`src/rtl/alu_op_sequencer.sv`:
```
// Control sequencer: steps one register-transfer ALU command through the data_path strobes.
// Outputs are a Moore decode of the state and latched fields; start is ignored while busy.
module alu_op_sequencer #(
  parameter logic [4:0] NEG_OP = 5'b01000,
  parameter logic [4:0] NOT_OP = 5'b01001,
  parameter logic [4:0] MUL_OP = 5'b01110,
  parameter logic [4:0] DIV_OP = 5'b01111,
  parameter logic [4:0] LDI_OP = 5'b11111
) (
  input  logic        Clock,
  input  logic        clear,
  input  logic        start,
  input  logic [4:0]  opcode,
  input  logic [3:0]  ra,
  input  logic [3:0]  rb,
  input  logic [3:0]  rc,
  output logic        busy,
  output logic        done,
  output logic [4:0]  op_out,
  output logic [15:0] Rout,
  output logic [15:0] Rin,
  output logic        Yin,
  output logic        Zlowin,
  output logic        ZHighin,
  output logic        Zlowout,
  output logic        Zhighout,
  output logic        HIin,
  output logic        LOin,
  output logic        MDRin,
  output logic        MDRout,
  output logic        Read
);

  typedef enum logic [2:0] {
    S_IDLE, S_Y, S_Z, S_WLO, S_WHI, S_MDR, S_MW, S_DONE
  } state_t;

  state_t     state_q, state_d;
  logic [4:0] opcode_q, opcode_d;
  logic [3:0] ra_q, ra_d;
  logic [3:0] rb_q, rb_d;
  logic [3:0] rc_q, rc_d;

  logic is_unary, is_hilo;
  logic [15:0] ra_sel, rb_sel, rc_sel;

  assign is_unary = (opcode_q == NEG_OP) || (opcode_q == NOT_OP);
  assign is_hilo  = (opcode_q == MUL_OP) || (opcode_q == DIV_OP);
  assign ra_sel   = 16'h0001 << ra_q;
  assign rb_sel   = 16'h0001 << rb_q;
  assign rc_sel   = 16'h0001 << rc_q;

  always_ff @(posedge Clock or negedge clear) begin
    if (!clear) begin
      state_q  <= S_IDLE;
      opcode_q <= 5'd0;
      ra_q     <= 4'd0;
      rb_q     <= 4'd0;
      rc_q     <= 4'd0;
    end else begin
      state_q  <= state_d;
      opcode_q <= opcode_d;
      ra_q     <= ra_d;
      rb_q     <= rb_d;
      rc_q     <= rc_d;
    end
  end

  // Fields are only captured on acceptance, so they hold for the whole operation.
  always_comb begin
    state_d  = state_q;
    opcode_d = opcode_q;
    ra_d     = ra_q;
    rb_d     = rb_q;
    rc_d     = rc_q;
    case (state_q)
      S_IDLE: begin
        if (start) begin
          opcode_d = opcode;
          ra_d     = ra;
          rb_d     = rb;
          rc_d     = rc;
          if (opcode == LDI_OP)
            state_d = S_MDR;
          else if ((opcode == NEG_OP) || (opcode == NOT_OP))
            state_d = S_Z;
          else
            state_d = S_Y;
        end
      end
      S_Y:     state_d = S_Z;
      S_Z:     state_d = S_WLO;
      S_WLO:   state_d = is_hilo ? S_WHI : S_DONE;
      S_WHI:   state_d = S_DONE;
      S_MDR:   state_d = S_MW;
      S_MW:    state_d = S_DONE;
      S_DONE:  state_d = S_IDLE;
      default: state_d = S_IDLE;
    endcase
  end

  always_comb begin
    busy     = (state_q != S_IDLE);
    done     = 1'b0;
    op_out   = 5'd0;
    Rout     = 16'd0;
    Rin      = 16'd0;
    Yin      = 1'b0;
    Zlowin   = 1'b0;
    ZHighin  = 1'b0;
    Zlowout  = 1'b0;
    Zhighout = 1'b0;
    HIin     = 1'b0;
    LOin     = 1'b0;
    MDRin    = 1'b0;
    MDRout   = 1'b0;
    Read     = 1'b0;
    case (state_q)
      S_Y: begin
        op_out = opcode_q;
        Rout   = ra_sel;
        Yin    = 1'b1;
      end
      S_Z: begin
        op_out  = opcode_q;
        Rout    = is_unary ? ra_sel : rb_sel;
        Zlowin  = 1'b1;
        ZHighin = is_hilo;
      end
      S_WLO: begin
        op_out  = opcode_q;
        Zlowout = 1'b1;
        if (is_hilo)
          LOin = 1'b1;
        else
          Rin = rc_sel;
      end
      S_WHI: begin
        op_out   = opcode_q;
        Zhighout = 1'b1;
        HIin     = 1'b1;
      end
      S_MDR: begin
        Read  = 1'b1;
        MDRin = 1'b1;
      end
      S_MW: begin
        MDRout = 1'b1;
        Rin    = rc_sel;
      end
      S_DONE:  done = 1'b1;
      default: ;
    endcase
  end

endmodule

```
`config.mk`:
```
export PLATFORM = ihp-sg13g2
export DESIGN_NAME = alu_op_sequencer
export DESIGN_NICKNAME = d
export VERILOG_FILES = /design/src/rtl/alu_op_sequencer.sv
export SDC_FILE = /design/constraint.sdc
export NUM_CORES = 1
export LEC_CHECK = 0
export BUFFER_PORTS_ARGS = -buffer_cell sg13g2_buf_2
export CORE_UTILIZATION = 35
export CTS_CLUSTER_SIZE = 5
export DETAILED_ROUTE_END_ITERATION = 16
export SKIP_LAST_GASP = 1
export SYNTH_ARGS = -nofsm -noshare
export SYNTH_HDL_FRONTEND = slang
export SYNTH_SLANG_ARGS = --single-unit
export TNS_END_PERCENT = 20
```
`constraint.sdc`:
```
create_clock -name Clock -period 1.35 [get_ports Clock]
set_input_delay 0.2025 -clock Clock [delete_from_list [all_inputs] [get_ports Clock]]
set_output_delay 0.2025 -clock Clock [all_outputs]
set_load 0.01 [all_outputs]
```
==> results of run 1 <==
-- what timing repair did --
item                       CTS  global route
resized for setup            3            16
pin swaps                    1             5
setup buffers                2            14
hold endpoints to repair     0             0
setup endpoints to repair   18            37
-- cells in the mapped netlist, drive strengths merged (2+ instances only) --
cell type / number
a21oi: 3
dfrbpq: 20
nand4: 2
nor3: 7
o21ai: 24
and2: 11
nand2b: 2
nor2: 23
nand3: 23
nand2: 33
mux2: 32
buf: 12
nor2b: 13
inv: 7
-- cell families after synthesis --
kind of cell	after synthesis	synth area share
multiplexers	32	0.194
AND/OR/NAND/NOR	117	0.334
flip-flops	20	0.322
buffers and inverters	19	0.0631
AO/OA/AOI/OAI	27	0.0822
XOR/XNOR	1	0.00476
-- registers in the layout (all words and copies together), names as in the netlist --
register and flops:
state_q 3, opcode_q 5, rc_q 4, rb_q 4, ra_q 4
-- layer usage --
layer / routed length [um] / GRT usage
Metal5: 0 / 0
Metal4: 133 / 0
Metal3: 3320 / 0.0972
Metal2: 3830 / 0.140
-- how the worst max path moves through the flow --
stage               cells past startpoint  slack (ns)                    start  endpoint
finish                                  5        0.03      ra_q[0]$_DFFE_PN0P_  Rout[15]
global route                            5       -0.06      ra_q[2]$_DFFE_PN0P_   Rout[0]
CTS                                     5       -0.02      rb_q[0]$_DFFE_PN0P_   Rout[1]
detailed placement                      6        0.14  opcode_q[3]$_DFFE_PN0P_  Rout[12]
global placement                        6        0.14  opcode_q[3]$_DFFE_PN0P_   Rout[2]
floorplan                               6        0.31   state_q[1]$_DFFE_PN0P_    Rin[4]
-- through the flow --
step,instance area [um2],setup slack [ns]
finish,3930,0.0328
global placement,3650,0.144
detailed placement,3650,0.142
global route,3930,-0.0582
CTS,3740,-0.0231
floorplan,3050,0.306
-- layout make-up --
cell class                 instances  share of cell area
inverter                           7             0.00970
clock buffer                       5              0.0185
multi-input combinational        177               0.488
timing repair buffer             100               0.232
sequential                        20               0.252
-- worst register-to-register path, stage by stage (launching register included) --
cell and delay [ns]:
dfrbpq_1 0.22, buf_1 0.12, nor3_2 0.12, nand2_1 0.18, buf_2 0.18, mux2_1 0.15
-- placed cells by master, fill, tap and decap left out, types with 4 or more instances in the layout --
cell and instances:
buf_2 76, nand2_1 31, mux2_1 26, o21ai_1 24
nand3_1 23, nor2_1 21, buf_1 21, dfrbpq_1 15
nor2b_2 10, and2_1 10, inv_1 7, mux2_2 6
buf_4 5, dfrbpq_2 5, nor3_2 4
-- power by group through the flow --
stage	sequential (mW)	clock [mW]	combinational, mW
after global placement	1.44	0	1.54
after global routing	1.52	0.286	1.88
after floorplan	1.37	0	1.15
after detailed placement	1.45	0	1.54
final	1.47	0.255	1.71
after CTS	1.44	0.262	1.57
==> flow_metrics.tcl, run 1 <==
set metrics [dict create \
    nWellTaps 0 \
    antenna_found_initial 0 \
    crit_type "reg2out" \
    dieHeight_um 128 \
    setup.worst_path.start_class "flip-flop" \
    groute.usage.overall 0.0582 \
    fin_util 0.467 \
    grt_max_degree 9 \
    power.switching_mw 1.25 \
    start_util 0.362 \
    fmax_ghz 0.759 \
    r2r_end "opcode_q[1]$_DFFE_PN0P_" \
    grt.overflow.total 0 \
    worstMarginPinSlew_ns 0.253 \
    finalWirelength_mm 7.28 \
    cap_viol_max_count 0 \
    numCtsBuffers 5 \
    first_global_vias 1798 \
    slew_headroom 0.899 \
    rsz0062_at_grt "true" \
    status "complete, no violations" \
    fill_cells 553 \
    hold_path.class "in2reg" \
    synth.area.top_cells "dfrbpq_1, mux2_1, nand2_1" \
    powerDensity_nw_per_um2 876 \
    routedWlPerCell_um 23.6 \
    drv_slew 0 \
    setup_viol 0 \
    grt_first_pass_wirelength_mm 10.9 \
    required_ns 1.15 \
    drt_iter0_drc 106 \
    whs_endpoint "rc_q[0]$_DFFE_PN0P_" \
    hold_path_depth 2 \
    dp_cells 288 \
    whs_ns 0.206 \
    die-area_um2 16500 \
    synth_top_cell_by_area "dfrbpq_1" \
    htreeDepth 2 \
    cts_hold_buf 0 \
    finalHoldViolCount 0 \
    via_count 1731 \
    cpPeakStageDelay_ns 0.23 \
    cp.arrival_ns 1.11 \
    crit_buf_inv 1 \
    cts_buffer_depth 2 \
    reg2reg_slack_ns 0.26 \
    antenna_left 0 \
    multiInputGateArea_um2 1920 \
    port_buffers 68 \
    pwr-share-seq 0.428 \
    clkSinkCount 20 \
    p_comb_frac 0.498 \
    antenna_cells 0 \
    cp_top_family "simple AND/OR/NAND/NOR gates" \
    nets 331 \
    coreArea_um2 8400 \
    intPower_mw 2.20 \
    yosysUniqueCellTypes 27 \
    syn_nets 236 \
    period_share 0.976 \
    power_mw 3.44 \
    cts_root_buf "buf_4" \
    syn_area_per_cell_um2 14.1 \
    ioPinCount 69 \
    swShare 0.362 \
    fin_setup_tns_ns 0 \
    drive_gt1_frac 0.372 \
    final_cells 309 \
    synth_ff_type "dfrbpq_1" \
    rr_startpoint "state_q[0]$_DFFE_PN0P_" \
    ys_warn_count 1 \
    drt_first_pass_iters 4 \
    finClkSkew_ns 0.00553 \
    fp-row-count 24 \
    synth-seq-area-share 0.322 \
    via_per_inst 5.60 \
    cp-end-kind "output pin" \
    drv_fanout 0 \
    hold_start "rc[0]" \
    clkTransAtPathRegs_ns 0.04 \
    crit_chain "and2_1 > nand2_1 > mux2_2 > o21ai_1 > buf_2" \
    areaGrowthSynthToFinish_pct 28.9 \
    p_leak_nw 295 \
    synth_top_area_frac 0.322 \
    r2r_cells 5 \
    drc 0 \
    cts_tree "built" \
    regArea_um2 989 \
    synthCells 216 \
    hpwl_mm 5.63 \
    clock_latency_ns 0.18 \
    ir_drop_v 0.00593 \
    die_x_um 128 \
    ys_ff_latch 20 \
    syn-cell-area_um2 3050 \
    fin_crit_ns 1.32 \
    pwr-share-clk 0.074 \
    gp_congestion 0.592 \
    crit_fanout 8 \
    slowest_stage "dfrbpq_1" \
]
No activity file was read; power rests on OpenSTA's default activity.
==> run 2: changes to the inputs <==
PLACE_DENSITY = 0.67   (was default)
==> run 2 against run 1 <==
The run now ends with setup timing unresolved. Combinational power is 4% higher. Core utilization grew 0.97 points. Worst hold slack hardly changed. Clock skew down 0.0024 ns. Critical path depth increased by 2. Register-to-register slack worse by 0.09 ns. Power increased by 2.3%. Global-route usage grew 0.088 points. Clock-buffer cell count did not move. Sequential power hardly changed. Wire length is 1.1% higher.
==> flow_metrics.tcl, run 2 (synthesis gave the netlist of run 1 again) <==
set metrics [dict create \
    drt_first_pass_iters 4 \
    cp-end-kind "output pin" \
    violations "setup timing" \
    first_global_vias 1794 \
    via_per_inst 5.61 \
    largest_reg_flops 5 \
    antenna_left 0 \
    fmax_ghz 0.730 \
    cts_hold_buf 0 \
    areaGrowthSynthToFinish_pct 31.6 \
    drc 0 \
    fp-row-count 24 \
    slew_headroom 0.904 \
    p_leak_nw 297 \
    worstMarginPinSlew_ns 0.240 \
    rsz0062_at_grt "true" \
    required_ns 1.15 \
    drt_iter0_drc 93 \
    status "complete, but fails checks" \
    finalHoldViolCount 0 \
    nets 343 \
    ir_drop_v 0.0127 \
    ioPinCount 69 \
    fin_setup_tns_ns -0.0192 \
    drv_fanout 0 \
    cap_viol_max_count 0 \
    antenna_cells 0 \
    grt_max_degree 9 \
    powerDensity_nw_per_um2 878 \
    finalWirelength_mm 7.36 \
    clock_latency_ns 0.19 \
    die_x_um 128 \
    finClkSkew_ns 0.00309 \
    clkTransAtPathRegs_ns 0.04 \
    dieHeight_um 128 \
    crit_fanout 4 \
    multiInputGateArea_um2 1920 \
    hpwl_mm 5.66 \
    setup_viol 1 \
    cp.arrival_ns 1.17 \
    grt.overflow.total 0 \
    numCtsBuffers 5 \
    setup.worst_path.start_class "flip-flop" \
    hold_path.class "in2reg" \
    drive_gt1_frac 0.371 \
    cts_root_buf "buf_4" \
    cts_tree "built" \
    final.setup.worst_slack_ns -0.0192 \
    cts_buffer_depth 2 \
    largest-register "opcode_q" \
    routedWlPerCell_um 22.9 \
    layout_common_cells "buf_2, buf_1, nand2_1" \
    gp_congestion 0.576 \
    via_count 1800 \
    port_buffers 68 \
    whs_ns 0.206 \
    regArea_um2 994 \
    drv_slew 0 \
    nWellTaps 0 \
    htreeDepth 2 \
    start_util 0.362 \
    fill_cells 515 \
    groute.usage.overall 0.0591 \
    period_share 1.01 \
    die-area_um2 16500 \
    antenna_found_initial 0 \
    final_common_cell "buf_2" \
    coreArea_um2 8400 \
    fin_crit_ns 1.37 \
    clkSinkCount 20 \
    grt_first_pass_wirelength_mm 10.9 \
    crit_type "reg2out" \
]
==> run 2: cell count changes in the layout (fill, tap and decap cells not counted), moves of 2 or more <==
cell	previous run	this run
buf_1	21	36
buf_2	76	72
buf_4	5	8
dfrbpq_1	15	12
dfrbpq_2	5	8
nor2_1	21	18
nor2_2	2	5
buf_8	3	1
==> run 2: layout make-up <==
class | count | share of cell area
repair buffers | 112 | 0.245
flip-flops and latches | 20 | 0.248
multi-input cells | 177 | 0.479
clock buffers | 5 | 0.0181
inverters | 7 | 0.00995
==> run 2: per-stage QoR <==
step	total power [mW]	area (um2)	setup slack, ns	utilization	std cells
after floorplan	2.51	3050	0.306	-	216
after global placement	2.95	3620	0.153	0.431	286
after detailed placement	2.97	3620	0.132	0.431	286
after CTS	3.29	3750	0.00515	0.446	295
after global routing	3.77	4010	-0.0707	0.477	321
final	3.52	4010	-0.0192	0.477	321
==> run 2: layer usage <==
metal / wire [um] / global-route usage / up-vias
Metal2: 3640 / 0.130 / 809
Metal5: 0 / 0 / -
Metal1: - / - / 965
Metal3: 3620 / 0.108 / 26
Metal4: 107 / 0 / 0
==> run 2: where the power goes <==
part           switching (mW)  total (mW)  internal (mW)
registers               0.268        1.48           1.22
clock network           0.124       0.260          0.136
logic                   0.887        1.78          0.890
==> run 2: critical path, cell delays in order (launching register included) <==
cell      delay [ns]
dfrbpq_2        0.19
nor2b_2         0.13
buf_2           0.10
a21oi_2         0.09
o21ai_1         0.22
buf_1           0.12
nor2_1          0.03
buf_2           0.09
==> run 2: repair_timing <==
| action | CTS | global route |
|---|---|---|
| hold endpoints to repair | 0 | 0 |
| setup buffers | 4 | 26 |
| setup endpoints to repair | 30 | 32 |
| pin swaps | 3 | 8 |
| gates resized for setup | 6 | 20 |
==> run 2: worst paths after layout <==
path | startpoint | endpoint | slack, ns | cells after the start
worst max register to register | state_q[1]$_DFFE_PN0P_ | rc_q[3]$_DFFE_PN0P_ | 0.17 | 5
worst min register to register | opcode_q[0]$_DFFE_PN0P_ | opcode_q[0]$_DFFE_PN0P_ | 0.32 | 1
worst min-delay path | rc[2] | rc_q[2]$_DFFE_PN0P_ | 0.21 | 2
min in group asynchronous | clear | opcode_q[2]$_DFFE_PN0P_ | 0.26 | 1
max in group asynchronous | clear | ra_q[1]$_DFFE_PN0P_ | 0.80 | 2
worst max-delay path | opcode_q[3]$_DFFE_PN0P_ | Rin[13] | -0.02 | 7
